<file path="config.mk">
export PLATFORM = ihp-sg13g2
export DESIGN_NAME = raw10_pack_lane4
export DESIGN_NICKNAME = d
export VERILOG_FILES = /design/src/rtl/raw10_pack_lane4.sv
export SDC_FILE = /design/constraint.sdc
export NUM_CORES = 1
export LEC_CHECK = 0
export BUFFER_PORTS_ARGS = -buffer_cell sg13g2_buf_4
export CAP_MARGIN = 30
export CORE_UTILIZATION = 52
export CTS_CLUSTER_DIAMETER = 100
export DETAILED_ROUTE_END_ITERATION = 12
export GPL_TIMING_DRIVEN = 0
export PLACE_DENSITY = 0.81
export REMOVE_ABC_BUFFERS = 1
export SYNTH_ARGS = -nofsm -noshare
export SYNTH_HDL_FRONTEND = slang
export SYNTH_SLANG_ARGS = --single-unit
export TNS_END_PERCENT = 10
</file>
<file path="constraint.sdc">
create_clock -name clk -period 1.68 [get_ports clk]
set_input_delay 0.084 -clock clk [delete_from_list [all_inputs] [get_ports clk]]
set_output_delay 0.084 -clock clk [all_outputs]
set_load 0.02 [all_outputs]
</file>
<file path="src/rtl/raw10_pack_lane4.sv">
// raw10_pack_lane4
// Packs one 10-bit RAW10 pixel per clock into the CSI-2 RAW10 byte stream and
// presents it as 4-byte words with byte enables. Groups of 4 pixels become
// 5 bytes (four MSB bytes, then one byte of packed LSB pairs). An 8-byte
// accumulator retimes the 5-byte groups onto the 4-byte output word; a
// partial word is flushed while the line is idle.
module raw10_pack_lane4 #(
  parameter int bus_width  = 10,
  parameter int lane_width = 4
) (
  input  logic                      clk,
  input  logic                      rstn,
  input  logic [bus_width-1:0]      pixdata,
  input  logic                      fv,
  input  logic                      lv,
  output logic [8*lane_width-1:0]   dout,
  output logic [lane_width-1:0]     byte_en,
  output logic                      fv_8bit,
  output logic                      lv_8bit
);

  // ---------------------------------------------------------------------------
  // Group collector state
  // ---------------------------------------------------------------------------
  logic [1:0]           idx_q, idx_d;
  logic [bus_width-1:0] pix_q [3];
  logic [bus_width-1:0] pix_d [3];

  // ---------------------------------------------------------------------------
  // Byte accumulator state (stream order, byte 0 is oldest)
  // ---------------------------------------------------------------------------
  logic [7:0] acc_q [8];
  logic [7:0] acc_d [8];
  logic [3:0] count_q, count_d;

  // Registered outputs
  logic [8*lane_width-1:0] dout_q, dout_d;
  logic [lane_width-1:0]   byte_en_q, byte_en_d;
  logic                    lv_8bit_q, lv_8bit_d;

  // Frame-valid delay line
  logic [3:0] fv_sr_q, fv_sr_d;

  // ---------------------------------------------------------------------------
  // Control decode
  // ---------------------------------------------------------------------------
  logic accept;
  logic push_full;
  logic push_part;
  logic push;

  assign accept    = fv & lv;
  // The 4th accepted pixel completes the group without being stored.
  assign push_full = accept & (idx_q == 2'd3);
  // A line that ended mid-group is zero-padded on its first idle cycle.
  assign push_part = ~lv & (idx_q != 2'd0);
  assign push      = push_full | push_part;

  // ---------------------------------------------------------------------------
  // Group assembly: the 4 pixels of the group being pushed, with pixel slots
  // that were never filled (partial group) forced to zero.
  // ---------------------------------------------------------------------------
  logic [bus_width-1:0] grp_px [4];
  logic [7:0]           grp_byte [5];

  // Select the stored pixels that belong to the group, zeroing stale slots
  always_comb begin
    for (int k = 0; k < 3; k++) begin
      grp_px[k] = '0;
      if (push_full || (2'(k) < idx_q)) begin
        grp_px[k] = pix_q[k];
      end
    end
    grp_px[3] = push_full ? pixdata : '0;
  end

  // RAW10 byte mapping: four MSB bytes, then the LSB pairs with P0 in bits 1:0
  always_comb begin
    for (int k = 0; k < 4; k++) begin
      grp_byte[k] = grp_px[k][9:2];
    end
    grp_byte[4] = {grp_px[3][1:0], grp_px[2][1:0], grp_px[1][1:0], grp_px[0][1:0]};
  end

  // Collector next state: store pixels 0..2, clear the index on completion
  // or when the line goes idle
  always_comb begin
    idx_d = idx_q;
    for (int k = 0; k < 3; k++) begin
      pix_d[k] = pix_q[k];
    end
    if (accept) begin
      if (idx_q == 2'd3) begin
        idx_d = 2'd0;
      end else begin
        pix_d[idx_q] = pixdata;
        idx_d        = idx_q + 2'd1;
      end
    end else if (!lv) begin
      idx_d = 2'd0;
    end
  end

  // ---------------------------------------------------------------------------
  // Accumulator merge: existing bytes followed by the pushed group bytes.
  // The count is at most 3 when a push happens, so 8 bytes always suffice.
  // Slots beyond the valid length read as zero, which yields the zero pad on
  // flush words for free.
  // ---------------------------------------------------------------------------
  logic [7:0] ext [8];
  logic [3:0] new_count;
  logic       emit;
  logic       flush;

  generate
    for (genvar gi = 0; gi < 8; gi++) begin : g_ext
      logic [3:0] rel;
      assign rel = 4'(gi) - count_q;
      // Each merged slot is either an old byte, a new group byte, or empty
      always_comb begin
        ext[gi] = 8'h00;
        if (4'(gi) < count_q) begin
          ext[gi] = acc_q[gi];
        end else if (push && (rel < 4'd5)) begin
          ext[gi] = grp_byte[rel[2:0]];
        end
      end
    end
  endgenerate

  assign new_count = count_q + (push ? 4'd5 : 4'd0);
  assign emit      = (new_count >= 4'd4);
  // Only reachable with no push, so new_count == count_q here.
  assign flush     = ~lv & ~push & (count_q != 4'd0) & (count_q < 4'd4);

  // Emit a full word, flush a residual word, or just absorb the push
  always_comb begin
    for (int k = 0; k < 8; k++) begin
      acc_d[k] = ext[k];
    end
    count_d   = new_count;
    dout_d    = '0;
    byte_en_d = '0;
    lv_8bit_d = 1'b0;
    if (emit) begin
      dout_d    = {ext[3], ext[2], ext[1], ext[0]};
      byte_en_d = 4'b1111;
      lv_8bit_d = 1'b1;
      for (int k = 0; k < 4; k++) begin
        acc_d[k]     = ext[k+4];
        acc_d[k+4]   = 8'h00;
      end
      count_d = new_count - 4'd4;
    end else if (flush) begin
      dout_d    = {ext[3], ext[2], ext[1], ext[0]};
      lv_8bit_d = 1'b1;
      case (count_q)
        4'd1:    byte_en_d = 4'b0001;
        4'd2:    byte_en_d = 4'b0011;
        default: byte_en_d = 4'b0111;
      endcase
      for (int k = 0; k < 8; k++) begin
        acc_d[k] = 8'h00;
      end
      count_d = 4'd0;
    end
  end

  // Frame valid shifted along so it brackets the delayed word stream
  always_comb begin
    fv_sr_d = {fv_sr_q[2:0], fv};
  end

  // ---------------------------------------------------------------------------
  // State registers; reset discards any buffered pixels and bytes
  // ---------------------------------------------------------------------------
  // Collector registers
  always_ff @(posedge clk or negedge rstn) begin
    if (!rstn) begin
      idx_q <= 2'd0;
      for (int k = 0; k < 3; k++) begin
        pix_q[k] <= '0;
      end
    end else begin
      idx_q <= idx_d;
      for (int k = 0; k < 3; k++) begin
        pix_q[k] <= pix_d[k];
      end
    end
  end

  // Accumulator registers
  always_ff @(posedge clk or negedge rstn) begin
    if (!rstn) begin
      count_q <= 4'd0;
      for (int k = 0; k < 8; k++) begin
        acc_q[k] <= 8'h00;
      end
    end else begin
      count_q <= count_d;
      for (int k = 0; k < 8; k++) begin
        acc_q[k] <= acc_d[k];
      end
    end
  end

  // Output and frame-valid registers
  always_ff @(posedge clk or negedge rstn) begin
    if (!rstn) begin
      dout_q    <= '0;
      byte_en_q <= '0;
      lv_8bit_q <= 1'b0;
      fv_sr_q   <= 4'd0;
    end else begin
      dout_q    <= dout_d;
      byte_en_q <= byte_en_d;
      lv_8bit_q <= lv_8bit_d;
      fv_sr_q   <= fv_sr_d;
    end
  end

  assign dout    = dout_q;
  assign byte_en = byte_en_q;
  assign lv_8bit = lv_8bit_q;
  assign fv_8bit = fv_sr_q[3];

endmodule

</file>
# Word-level counts from Yosys, hierarchy flattened
# Index checks and enable logic that the tools add are counted.
[totals]
register_bits = 141
input_bits = 14
out_inout_bits = 38
wordCells = 159
[op_classes]
addsub = 11
order_cmp = 31
n_eq_ne = 4
mux = 62
bitwise_logic = 19
n_reduce_logical = 15
[op_table]
columns = ["cell", "n"]
rows = [
  ["8-bit two-way mux", 32],
  ["8-bit binary-select mux with 3-bit select", 8],
  ["64-bit two-way mux", 2],
  ["32-bit two-way mux", 2],
  ["10-bit two-way mux", 5],
  ["4-bit by 3-bit < comparator with 1-bit output, second input constant", 9],
  ["4-bit greater-or-equal comparator, second input constant", 8],
  ["3-bit NOT with 4-bit output", 8],
  ["30-bit bitwise mux", 1],
  ["10-bit demux with 2-bit select", 1],
  ["3-bit by 4-bit < comparator with 1-bit output, first input constant", 4],
  ["3-bit by 4-bit subtractor with 4-bit output, first input constant", 4],
  ["4-bit two-way mux", 3],
  ["1-bit logical AND", 9],
  ["1-bit by 4-bit < comparator with 1-bit output, first input constant", 2],
  ["2-bit by 4-bit < comparator with 1-bit output, first input constant", 2],
  ["1-bit by 4-bit subtractor with 4-bit output, first input constant", 2],
  ["2-bit by 4-bit subtractor with 4-bit output, first input constant", 2],
  ["1-bit AND", 6],
  ["2-bit two-way mux", 3],
  ["3-bit two-way mux", 2],
  ["3-bit case mux with 2 select lines", 1],
  ["4-bit by 3-bit adder with 4-bit output", 1],
  ["4-bit by 1-bit == test with 1-bit output, second input constant", 1],
  ["other kinds (18)", 24],
]

# Longest topological paths before layout
# Gate-level depths: netlist of run 1.
[depth]
ltp_word = 11
depth_mapped = 13
depth_no_buf = 8

# Worst setup path before layout of run 1
# Ideal clock, no wire load.
[synth_path]
path_kind = "reg-to-reg"
from = "register idx_q[1]"
to = "register acc_q[13] (netlist name)"
arrival_time_ns = 1.235
t_required_ns = 1.557
slack_ns = 0.322
stages_incl_launch_ff = 14
n_path_buf = 6
synth_period_minus_slack_ns = 1.358
path_cell_list = "dfrbpq_1 buf_8 and2_1 o21ai_1 buf_4 and2_1 buf_4 mux2_1 a21o_2 buf_8 inv_4 buf_8 buf_8 a21oi_1"
[synth_rtl]
columns = ["item", "line_no", "rtl"]
rows = [
  ["start, declared", "25", "logic [1:0] idx_q, idx_d;"],
  ["start signal, assigned", "185", "idx_q <= idx_d;"],
  ["end signal, assigned by index", "202", "acc_q[k] <= acc_d[k];"],
  ["end, declared", "32", "logic [7:0] acc_q [8];"],
]

==> impl_summary.txt, run 1 <==
----------------------------------------------------
[Outcome]
  Status ... complete, but fails checks
  Violations in the final reports ... max-fanout violations, negative setup slack

[STA]
  Setup violations, final ... 17
  Worst setup margin ... -57.9 ps
  Worst slew margin relative to its limit ... 0.789
  Unrepaired setup endpoints after global routing ... yes
  Worst Max-Slew Pin Slew ... between 500 and 600 ps
  Final Hold Violating Endpoints ... 0
  Crit path time final ... 1740 ps
  Pins over their fanout limit ... 1
  Post-route fraction of the period consumed by the critical path ... 1.03
  Largest clock skew in the final design ... 13.3 ps
  Final number of max-transition violations ... 0
  Achievable clock frequency ... 0.575 GHz

[Routing]
  Routed via count divided by cell count ... 7.50
  Count of routing violations after the opening detailed-route iteration ... 704
  Wire length per cell after detailed routing ... 34.9 µm
  Count of TritonRoute iterations in the first routing pass ... 5
  Count of nets left with antenna violations after detail routing ... 0
  Wire length on Metal3 ... 14400 µm
  Total length of routed wires ... ~35000 µm
  Vias ... ~7600
  Routed Metal4 length ... 4740 µm
  DRC errors left ... 0
  Wire length on Metal2 ... 15900 µm

[Placed design]
  Setup slack after placement ... -1160 ps
  Sum of net half-perimeters after detailed placement ... 22400 µm
  Number of buffers added on ports ... 51
  Number of placed instances, taps included ... 888
  Placed inst area ... 14300 µm²
  Gpl congestion ... 0.485

[Floorplan]
  Site Rows ... 42
  Number of tapcells ... 0
  Die X ... 196 µm
  DIE HEIGHT ... between 150 and 200 µm
  Ports placed on the boundary ... 52
  Floorplan Core Area ... 25500 µm²
  Area of the die ... about 39000 µm²
  Starting density of the core ... 0.531

[Global route]
  Number of antenna violations at the first check in global routing ... 0
  Via count of the first global-routing pass ... 7047
  Overflow left after global routing ... 0
  Pin count of the biggest net entering global routing ... 17
  Wire length of the first global-routing pass ... 51200 µm
  Total Routing Usage GR ... 0.116

[Clock network]
  Root buf cell ... sg13g2_buf_8
  Clock transition at the registers of the reported paths ... 30 ps
  Clock H-tree levels ... 5
  Number of clock sinks seen by CTS ... 140
  Maximum count of clock buffers along a single path ... 3
  TritonCTS Buffers ... roughly 50
  CTS tree ... built
  Worst skew pair latency ... 380 ps

[Power and ir drop]
  Fraction of power spent switching nets ... 0.236
  Share of total power in combinational logic ... 0.194
  Pleak ... between 600 and 700 nW
  Portion of total power attributed to the clock network ... 0.354
  Switching power of the nets ... 0.00274 W
  Cell internal pwr ... 0.00885 W
  Seq pwr share ... 0.451
  Power Density ... 667 nW/µm²
  Worst-case vdd ir drop ... 11.3 mV

[Critical path]
  Reg2Reg Setup Slack ... -60 ps
  Cell count of the worst reg-to-reg path ... 9
  Crit path arrival time ... 2000 ps
  Critical path launch point type ... flop
  Most Frequent Cell on Critical Path ... sg13g2_buf_2
  Data required time of the critical path ... a little under 2000 ps
  Launching instance or port of the critical path ... count_q[1]$_DFF_PN0_
  Worst R2R End ... acc_q[53]$_DFF_PN0_
  Buf/Inv on CP ... 3
  Max stage delay on crit path ... roughly 250 ps
  Family with the most delay on the worst path ... compound AO/OA/AOI/OAI gates
  Worst Setup Path Type ... flop to flop
  Worst-path fanout max ... 8
  Logic depth of the worst path, buffers included ... 9
  Critical R2R Launch ... count_q[1]$_DFF_PN0_
  Critical Path Sink Type ... flop
  Crit path cell chain ... buf_2 -> buf_1 -> nor3_1 -> buf_2 -> nand2_1 -> a21oi_2 -> a22oi_1 -> a221oi_1 -> a21o_1
  Slowest stage cell on the critical path ... sg13g2_nor3_1

[Min path]
  Worst hold stages ... 4
  HP Class ... primary input to flop
  Worst Hold Launch ... lv
  End point of the most critical hold path ... count_q[0]$_DFF_PN0_

[Final layout]
  Layout net count ... 1014
  Fin area ... between 15000 and 20000 µm²
  Count of inserted antenna diode cells ... 0
  Area grow syn2layout ... 28.1%
  Share of final-layout standard cells stronger than drive strength 1 ... 0.214
  Number of standard cells in the final layout excluding fillers ... 1010

[Synth]
  Distinct cells, synth ... 34
  Total of warnings raised by yosys ... 1
  Synthesized area divided by synthesized cell count ... 17.0 µm²
  Gate count after technology mapping ... 797
  Syn Std Cell Area ... 13500 µm²
  Most frequently used flop master after synthesis ... sg13g2_dfrbpq_1
  Sequential share of the synthesized area ... 0.506
  Number of register bits inferred by synthesis ... 140

[Job]
  Number of violations of the max-capacitance limit ... 0

----------------------------------------------------
-- cell families after synthesis --
family / share of synthesized area
flip-flops: 0.506
multiplexers: 0.0643
XOR/XNOR: 0.00321
AND/OR/NAND/NOR: 0.169
buffers and inverters: 0.0654
AO/OA/AOI/OAI: 0.192
-- cells in the final DEF (no fill, tap or decap), types with 2 or more instances in the layout --
cell type               n
sg13g2_or2_1            2
sg13g2_nor2b_1         25
sg13g2_a21oi_1         53
sg13g2_nand3b_1         2
sg13g2_buf_1           89
sg13g2_nand2_1         62
sg13g2_a21oi_2         18
sg13g2_inv_1           27
sg13g2_buf_4           71
sg13g2_inv_2            2
sg13g2_buf_8           54
sg13g2_a21o_1          20
sg13g2_a221oi_1        21
sg13g2_o21ai_1         66
sg13g2_nand3_1         39
sg13g2_a22oi_1         70
sg13g2_nand2_2          7
sg13g2_buf_16          22
sg13g2_and2_2           2
sg13g2_nor2_2           5
sg13g2_nor3_1           8
sg13g2_nand4_1          3
sg13g2_and3_1           6
sg13g2_dfrbpq_2         3
sg13g2_buf_2           24
sg13g2_dfrbpq_1       137
sg13g2_dlygate4sd3_1   12
sg13g2_nor2b_2          2
sg13g2_and2_1          40
sg13g2_nor2_1          40
sg13g2_mux2_1          48
sg13g2_nand2b_1        20
sg13g2_xnor2_1          2
-- tightest hold or removal path, delay by kind of cell --
family                 cells  cell delay, ps
AO/OA/AOI/OAI              2             220
buffers and inverters      2             120
-- what timing repair did --
action,4_1_cts,5_1_grt
setup buffers,39,18
hold buffers,12,0
setup endpoints to repair,116,97
resized for setup,106,49
endpoints found under the hold margin,33,0
pin swaps,21,19
-- flip-flops by register name (all words and copies together) (netlist names) --
signal and flops:
fv_sr_q 4, acc_q 64, idx_q 2, dout 32
pix_q 30, byte_en 3, count_q 4, lv_8bit 1
-- worst max-delay path by stage --
stage                                      to  slack (ps)
after floorplan           acc_q[32]$_DFF_PN0_        -610
after global placement     dout[13]$_DFF_PN0_       -1450
after detailed placement  acc_q[54]$_DFF_PN0_       -1160
after CTS                 acc_q[54]$_DFF_PN0_         -20
after global routing      acc_q[39]$_DFF_PN0_        -120
final                     acc_q[53]$_DFF_PN0_         -60
-- through the flow --
stage                     hold WS (ps)   util  total power [W]  setup TNS [ps]
final                             86.7  0.680           0.0116            -349
after global routing              70.3  0.680           0.0119           -3050
after CTS                         44.3  0.666           0.0114           -17.9
after detailed placement           184  0.561          0.00701          -88990
after global placement             184  0.530          0.00684         -127240
after floorplan                    116      -          0.00631          -48100
-- cell type report --
cell class / count / area, µm²
Fill cell: 1093 / 8170
Clock buffer: 49 / 1500
Clock inverter: 12 / 65.3
Inverter: 19 / 149
Sequential cell: 140 / 6860
Multi-Input combinational cell: 567 / 5920
Timing Repair Buffer: 223 / 2860
-- power by group through the flow --
| stage | sequential [W] | clock (W) | combinational (W) |
|---|---|---|---|
| finish | 0.00523 | 0.00410 | 0.00225 |
| global route | 0.00526 | 0.00428 | 0.00239 |
| CTS | 0.00522 | 0.00408 | 0.00206 |
| detailed placement | 0.00524 | 0 | 0.00177 |
| floorplan | 0.00533 | 0 | 0.000976 |
| global placement | 0.00538 | 0 | 0.00146 |
-- cell usage after synthesis, types with 16 or more instances --
library cell | count | area share
sg13g2_nand3_1 | 39 | 0.026
sg13g2_buf_2 | 21 | 0.014
sg13g2_inv_1 | 16 | 0.0064
sg13g2_o21ai_1 | 66 | 0.044
sg13g2_dfrbpq_1 | 140 | 0.51
sg13g2_and2_1 | 42 | 0.028
sg13g2_a22oi_1 | 70 | 0.056
sg13g2_mux2_1 | 48 | 0.064
sg13g2_nand2b_1 | 20 | 0.013
sg13g2_a21oi_1 | 66 | 0.044
sg13g2_a221oi_1 | 21 | 0.023
sg13g2_buf_1 | 33 | 0.018
sg13g2_nor2b_1 | 27 | 0.018
sg13g2_nor2_1 | 45 | 0.024
sg13g2_nand2_1 | 65 | 0.035
sg13g2_a21o_1 | 20 | 0.019
-- metal layers --
layer,up-vias,GRT usage,share of wire
Metal1,3368,-,-
Metal2,3552,0.297,0.45
Metal3,632,0.168,0.41
Metal4,22,0.0144,0.13
Metal5,-,0.000361,0.0045
(Power assumes the default switching activity.)
==> inputs of run 2 (changes only) <==
--- a/config.mk
+++ b/config.mk
@@ -7,11 +7,11 @@
 export LEC_CHECK = 0
 export BUFFER_PORTS_ARGS = -buffer_cell sg13g2_buf_4
 export CAP_MARGIN = 30
-export CORE_UTILIZATION = 52
+export CORE_UTILIZATION = 60
 export CTS_CLUSTER_DIAMETER = 100
 export DETAILED_ROUTE_END_ITERATION = 12
 export GPL_TIMING_DRIVEN = 0
-export PLACE_DENSITY = 0.81
+export PLACE_DENSITY = 0.91
 export REMOVE_ABC_BUFFERS = 1
 export SYNTH_ARGS = -nofsm -noshare
 export SYNTH_HDL_FRONTEND = slang
==> impl_summary.txt, run 2 (synthesis gave the netlist of run 1 again) <==
----------------------------------------------------
[Outcome]
  Status ... complete, but fails checks
  Violations in the final reports ... max-fanout violations, negative setup slack

[Critical path]
  Worst-path fanout max ... 8
  Worst Setup Path Type ... flop to flop
  Data required time of the critical path ... 1920 ps
  Crit path arrival time ... 2110 ps
  Critical Path Sink Type ... flop
  Reg2Reg Setup Slack ... -190 ps
  Critical R2R Launch ... count_q[0]$_DFF_PN0_
  Cell count of the worst reg-to-reg path ... 12
  Worst R2R End ... acc_q[52]$_DFF_PN0_
  Critical path launch point type ... flop

[Placed design]
  Placed inst area ... 14300 µm²
  Gpl congestion ... between 0.4 and 0.5
  Sum of net half-perimeters after detailed placement ... 22200 µm
  Number of buffers added on ports ... 51
  Setup slack after placement ... -1110 ps

[Final layout]
  Post-layout utilization of the core ... 0.783
  Share of final-layout standard cells stronger than drive strength 1 ... 0.209
  Layout net count ... 1016
  Fin area ... 17300 µm²
  Flip-flop count of the largest register after layout ... 64
  Fill cells ... a little under 700
  Most common cell after layout, fill and taps aside ... sg13g2_dfrbpq_1
  Count of inserted antenna diode cells ... 0
  Largest register by flop count ... acc_q
  Most frequent cells in the layout ... 137 x sg13g2_dfrbpq_1, 87 x sg13g2_buf_1, 70 x sg13g2_a22oi_1
  Area grow syn2layout ... 27.6%

[Floorplan]
  DIE HEIGHT ... approximately 190 µm
  Area of the die ... between 30000 and 40000 µm²
  Site Rows ... 39
  Die X ... 185 µm
  Number of tapcells ... 0
  Starting density of the core ... 0.614
  Ports placed on the boundary ... 52
  Floorplan Core Area ... 22100 µm²

[STA]
  Pins over their fanout limit ... 1
  Worst Max-Slew Pin Slew ... 427 ps
  Crit path time final ... 1870 ps
  Worst setup margin ... -188 ps
  Largest clock skew in the final design ... about 10 ps
  Unrepaired setup endpoints after global routing ... yes
  Achievable clock frequency ... 0.535 GHz
  Setup TNS Final ... -5700 ps
  Final Hold Violating Endpoints ... 0
  Final number of max-transition violations ... 0
  Post-route fraction of the period consumed by the critical path ... 1.11
  Setup violations, final ... between 70 and 80
  Worst slew margin relative to its limit ... 0.830

[Power and ir drop]
  Seq pwr share ... 0.448
  Pleak ... 495 nW
  Power Density ... 679 nW/µm²
  Cell internal pwr ... 0.00887 W
  Final total power ... 0.0117 W
  Worst-case vdd ir drop ... 13.4 mV
  Share of total power in combinational logic ... 0.202
  Fraction of power spent switching nets ... 0.244
  Switching power of the nets ... 0.00287 W
  Portion of total power attributed to the clock network ... 0.350

[Clock network]
  Clock transition at the registers of the reported paths ... 30 ps
  Clock H-tree levels ... 5
  Worst skew pair latency ... about 370 ps
  CTS tree ... built
  TritonCTS Buffers ... 49
  Root buf cell ... sg13g2_buf_8
  Maximum count of clock buffers along a single path ... 3
  Number of clock sinks seen by CTS ... 140

[Min path]
  HP Class ... primary input to asynchronous set/reset pin

[Routing]
  Wire length on Metal3 ... around 15000 µm
  Count of TritonRoute iterations in the first routing pass ... 5
  Count of nets left with antenna violations after detail routing ... 0
  Wire length on Metal2 ... around 17000 µm
  Total length of routed wires ... around 40000 µm
  Count of routing violations after the opening detailed-route iteration ... roughly 1300
  Routed Metal4 length ... 7520 µm
  Wire length per cell after detailed routing ... 40.0 µm
  Vias ... 8250
  DRC errors left ... 0
  Routed via count divided by cell count ... 8.15

[Global route]
  Total Routing Usage GR ... 0.137
  Wire length of the first global-routing pass ... 52500 µm
  Pin count of the biggest net entering global routing ... 17
  Overflow left after global routing ... 0
  Via count of the first global-routing pass ... between 7000 and 8000
  Number of antenna violations at the first check in global routing ... 0

[Job]
  Number of violations of the max-capacitance limit ... 0

----------------------------------------------------
## run 2: through the flow
| stage | cells | hold WS, ps |
|---|---|---|
| after global placement | 777 | 184 |
| after global routing | 1012 | 78.0 |
| after CTS | 979 | 88.5 |
| after floorplan | 726 | 116 |
| final | 1012 | 85.0 |
| after detailed placement | 890 | 184 |
## run 2: final cells by class
type	count	area [µm²]	area share
Multi-Input combinational cell	567	5890	0.341
Clock buffer	49	1500	0.0870
Clock inverter	12	65.3	0.00378
Inverter	19	147	0.00850
Sequential cell	140	6860	0.397
Timing Repair Buffer	225	2810	0.163
## run 2: what timing repair did
item / 4_1_cts / 5_1_grt
endpoints found under the hold margin: 33 / 0
hold buffers: 12 / 0
pin swaps: 11 / 22
resized for setup: 76 / 67
setup buffers: 20 / 37
setup endpoints to repair: 101 / 96
## run 2: critical path, stage by stage, from the launching register on
cell	delay (ps)
sg13g2_dfrbpq_1	210
sg13g2_buf_2	160
sg13g2_buf_2	180
sg13g2_nand2_2	180
sg13g2_a21oi_2	150
sg13g2_mux2_1	200
sg13g2_a21o_2	180
sg13g2_buf_8	110
sg13g2_inv_16	40
sg13g2_buf_16	80
sg13g2_buf_8	90
sg13g2_o21ai_1	60
sg13g2_o21ai_1	90
## run 2: worst max path at each step
stage	slack (ps)	endpoint	start	depth (start not counted)
2_1_floorplan	-610	acc_q[32]$_DFF_PN0_	idx_q[1]$_DFFE_PN0P_	8
3_3_place_gp	-1430	dout[13]$_DFF_PN0_	idx_q[1]$_DFFE_PN0P_	7
3_5_place_dp	-1110	acc_q[40]$_DFF_PN0_	idx_q[1]$_DFFE_PN0P_	16
4_1_cts	-30	acc_q[59]$_DFF_PN0_	count_q[1]$_DFF_PN0_	12
5_1_grt	-170	acc_q[52]$_DFF_PN0_	count_q[0]$_DFF_PN0_	12
6_report	-190	acc_q[52]$_DFF_PN0_	count_q[0]$_DFF_PN0_	12
## run 2: per-layer routing
layer,share of wire,vias to the layer above,track usage
Metal5,0.011,-,0
Metal4,0.19,104,0.0322
Metal3,0.38,1032,0.189
Metal2,0.42,3747,0.346
Metal1,-,3367,-
## run 2: power by group through the flow
stage / registers (W) / clock network [W] / logic (W)
floorplan: 0.00533 / 0 / 0.000976
global route: 0.00528 / 0.00426 / 0.00248
CTS: 0.00521 / 0.00405 / 0.00197
detailed placement: 0.00524 / 0 / 0.00178
finish: 0.00526 / 0.00411 / 0.00238
global placement: 0.00537 / 0 / 0.00144
==> inputs of run 3 (changes only) <==
--- a/config.mk
+++ b/config.mk
@@ -5,13 +5,14 @@
 export SDC_FILE = /design/constraint.sdc
 export NUM_CORES = 1
 export LEC_CHECK = 0
+export ABC_AREA = 1
 export BUFFER_PORTS_ARGS = -buffer_cell sg13g2_buf_4
 export CAP_MARGIN = 30
-export CORE_UTILIZATION = 60
+export CORE_UTILIZATION = 61
 export CTS_CLUSTER_DIAMETER = 100
 export DETAILED_ROUTE_END_ITERATION = 12
 export GPL_TIMING_DRIVEN = 0
-export PLACE_DENSITY = 0.91
+export PLACE_DENSITY = 0.92
 export REMOVE_ABC_BUFFERS = 1
 export SYNTH_ARGS = -nofsm -noshare
 export SYNTH_HDL_FRONTEND = slang
==> impl_summary.txt, run 3 <==
----------------------------------------------------
[Global route]
  Via count of the first global-routing pass ... 8125
  Overflow left after global routing ... 0
  Pin count of the biggest net entering global routing ... 17
  Total Routing Usage GR ... 0.134
  Number of antenna violations at the first check in global routing ... 0
  Wire length of the first global-routing pass ... 55100 µm

[Job]
  Number of violations of the max-capacitance limit ... 0

[Power and ir drop]
  Pleak ... 490 nW
  Worst-case vdd ir drop ... 14.5 mV
  Power Density ... 694 nW/µm²

[Min path]
  HP Class ... flop to flop

[Synth]
  Gate count after technology mapping ... around 1100
  Most frequent cells after synthesis ... 498 x sg13g2_nand2_1, 140 x sg13g2_dfrbpq_1, 115 x sg13g2_nand3_1
  Number of register bits inferred by synthesis ... 140
  Syn Std Cell Area ... 14300 µm²
  Cell types with the largest area share after synthesis ... sg13g2_dfrbpq_1 48%, sg13g2_nand2_1 25%, sg13g2_nand3_1 7.3%, sg13g2_a21oi_1 5.1%, sg13g2_o21ai_1 2.3%
  Cell accounting for the most synthesized area ... sg13g2_dfrbpq_1
  Sequential share of the synthesized area ... 0.479
  Top-area cell type share of the netlist area ... 0.479
  Synthesized area divided by synthesized cell count ... 13.4 µm²
  Total of warnings raised by yosys ... 1
  Most common cell in the netlist ... sg13g2_nand2_1
  Most frequently used flop master after synthesis ... sg13g2_dfrbpq_1
  Distinct cells, synth ... 24

[Outcome]
  Violations in the final reports ... max-fanout violations, negative setup slack
  Status ... complete, but fails checks

[STA]
  Worst slew margin relative to its limit ... 0.812
  Achievable clock frequency ... ~0.55 GHz
  Crit path time final ... 1830 ps
  Final number of max-transition violations ... 0
  Final Hold Violating Endpoints ... 0
  Largest clock skew in the final design ... 24.6 ps
  Setup violations, final ... 63
  Worst Max-Slew Pin Slew ... between 400 and 500 ps
  Unrepaired setup endpoints after global routing ... yes
  Hold Slack ... 191 ps
  Pins over their fanout limit ... 1
  Worst setup margin ... -148 ps
  Post-route fraction of the period consumed by the critical path ... 1.09

[Final layout]
  Number of standard cells in the final layout excluding fillers ... 1279
  Layout net count ... 1283
  Share of final-layout standard cells stronger than drive strength 1 ... 0.184
  Fin area ... between 15000 and 20000 µm²
  Largest register by flop count ... acc_q
  Count of inserted antenna diode cells ... 0
  Most common cell after layout, fill and taps aside ... sg13g2_nand2_1
  Area grow syn2layout ... 26.3%
  Most frequent cells in the layout ... 469 x sg13g2_nand2_1, 135 x sg13g2_dfrbpq_1, 115 x sg13g2_nand3_1
  Post-layout utilization of the core ... 0.784
  Flip-flop count of the largest register after layout ... 64

[Critical path]
  Crit path cell chain ... buf_8 -> buf_8 -> inv_2 -> buf_1 -> buf_2 -> buf_4 -> nor3_1 -> a21oi_2 -> nand2_1 -> nand3_1 -> nand2_1 -> nand2_1 -> nand2_1 -> nand2_1 -> nand2_1
  Worst-path fanout max ... 8
  Max stage delay on crit path ... 220 ps
  Slowest stage cell on the critical path ... sg13g2_dfrbpq_2
  Data required time of the critical path ... between 1500 and 2000 ps
  Crit path arrival time ... 2090 ps
  Worst Setup Path Type ... flop to flop
  Critical path launch point type ... flop
  Most Frequent Cell on Critical Path ... sg13g2_nand2_1
  Critical Path Sink Type ... flop

[Clock network]
  TritonCTS Buffers ... 49
  Number of clock sinks seen by CTS ... 140
  CTS tree ... built
  Maximum count of clock buffers along a single path ... 3
  Worst skew pair latency ... 380 ps
  Root buf cell ... sg13g2_buf_8
  Clock transition at the registers of the reported paths ... 30 ps
  Clock H-tree levels ... 5

[Floorplan]
  Floorplan Core Area ... 23100 µm²
  Ports placed on the boundary ... 52
  DIE HEIGHT ... roughly 190 µm
  Area of the die ... roughly 35000 µm²
  Starting density of the core ... 0.621
  Number of tapcells ... 0
  Die X ... ~190 µm
  Site Rows ... 40

[Placed design]
  Number of placed instances, taps included ... 1174
  Gpl congestion ... 0.558
  Sum of net half-perimeters after detailed placement ... 23700 µm
  Placed inst area ... 15300 µm²
  Number of buffers added on ports ... 51

[Routing]
  Count of routing violations after the opening detailed-route iteration ... 944
  Routed via count divided by cell count ... 7.01
  Wire length per cell after detailed routing ... between 30 and 40 µm
  Count of TritonRoute iterations in the first routing pass ... 5
  Total length of routed wires ... 39200 µm
  Count of nets left with antenna violations after detail routing ... 0
  Vias ... 8966
  DRC errors left ... 0

----------------------------------------------------
==> run 3: changes by cell type after synthesis, moves of 25 or more <==
cell	before	now
sg13g2_a22oi_1	70	0
sg13g2_and2_1	42	0
sg13g2_inv_1	16	41
sg13g2_mux2_1	48	0
sg13g2_nand2_1	65	498
sg13g2_nand3_1	39	115
sg13g2_o21ai_1	66	37
==> run 3: path summary, 6_finish.rpt <==
kind                                      start                    end  slack, ps  depth (start not counted)
setup / recovery           count_q[0]$_DFF_PN0_    acc_q[61]$_DFF_PN0_       -150                         15
hold / removal             fv_sr_q[0]$_DFF_PN0_   fv_sr_q[1]$_DFF_PN0_        190                          0
setup reg to reg           count_q[0]$_DFF_PN0_    acc_q[61]$_DFF_PN0_       -150                         15
hold reg to reg            fv_sr_q[0]$_DFF_PN0_   fv_sr_q[1]$_DFF_PN0_        190                          0
max in group asynchronous                  rstn  pix_q[15]$_DFFE_PN0P_        550                          6
min in group asynchronous                  rstn  pix_q[10]$_DFFE_PN0P_        280                          3
==> run 3: report_power, final <==
group	internal, W	total [W]	switching (W)
logic	0.00122	0.00331	0.00209
registers	0.00501	0.00512	0.000115
clock network	0.00284	0.00413	0.00128
==> run 3: layout make-up <==
class	instances	area, µm²
Multi-Input combinational cell	818	6750
Sequential cell	140	6870
Clock inverter	12	65.3
Clock buffer	49	1500
Timing Repair Buffer	211	2610
Fill cell	820	4980
Inverter	49	305
==> run 3: layer usage <==
| layer | vias up | track usage | routed length (µm) |
|---|---|---|---|
| Metal1 | 3946 | - | - |
| Metal2 | 4069 | 0.337 | 17000 |
| Metal3 | 862 | 0.189 | 15100 |
| Metal4 | 89 | 0.0278 | 6330 |
| Metal5 | - | 0.00196 | 747 |
==> run 3: timing repair <==
item / 4_1_cts / 5_1_grt
setup buffers: 37 / 10
hold endpoints to repair: 33 / 0
endpoints found under the setup margin: 104 / 95
pin swaps: 10 / 10
gates resized for setup: 100 / 74
hold buffers: 12 / 0
==> run 3: through the flow <==
| step | TNS, ps | setup slack, ps | total power (W) |
|---|---|---|---|
| 5_1_grt | -8600 | -227 | 0.0129 |
| 6_report | -3710 | -148 | 0.0126 |
| 3_5_place_dp | -85600 | -1330 | 0.00751 |
| 3_3_place_gp | -178910 | -2220 | 0.00718 |
| 4_1_cts | -5.80 | -5.37 | 0.0120 |
| 2_1_floorplan | -82900 | -1120 | 0.00653 |
==> run 3: kinds of logic after synthesis <==
| kind of cell | synth area share |
|---|---|
| AOI/OAI and AO/OA | 0.0758 |
| xor gates and xnor gates | 0.00101 |
| buffers and inverters | 0.0652 |
| DFF | 0.479 |
| and+or+nand+nor | 0.379 |
==> run 3: critical path, delay by kind of cell (launching register included) <==
family	cells	cell delay, ps
AO/OA/AOI/OAI	1	80
buffers and inverters	6	610
flip-flops	1	220
AND/OR/NAND/NOR	8	780
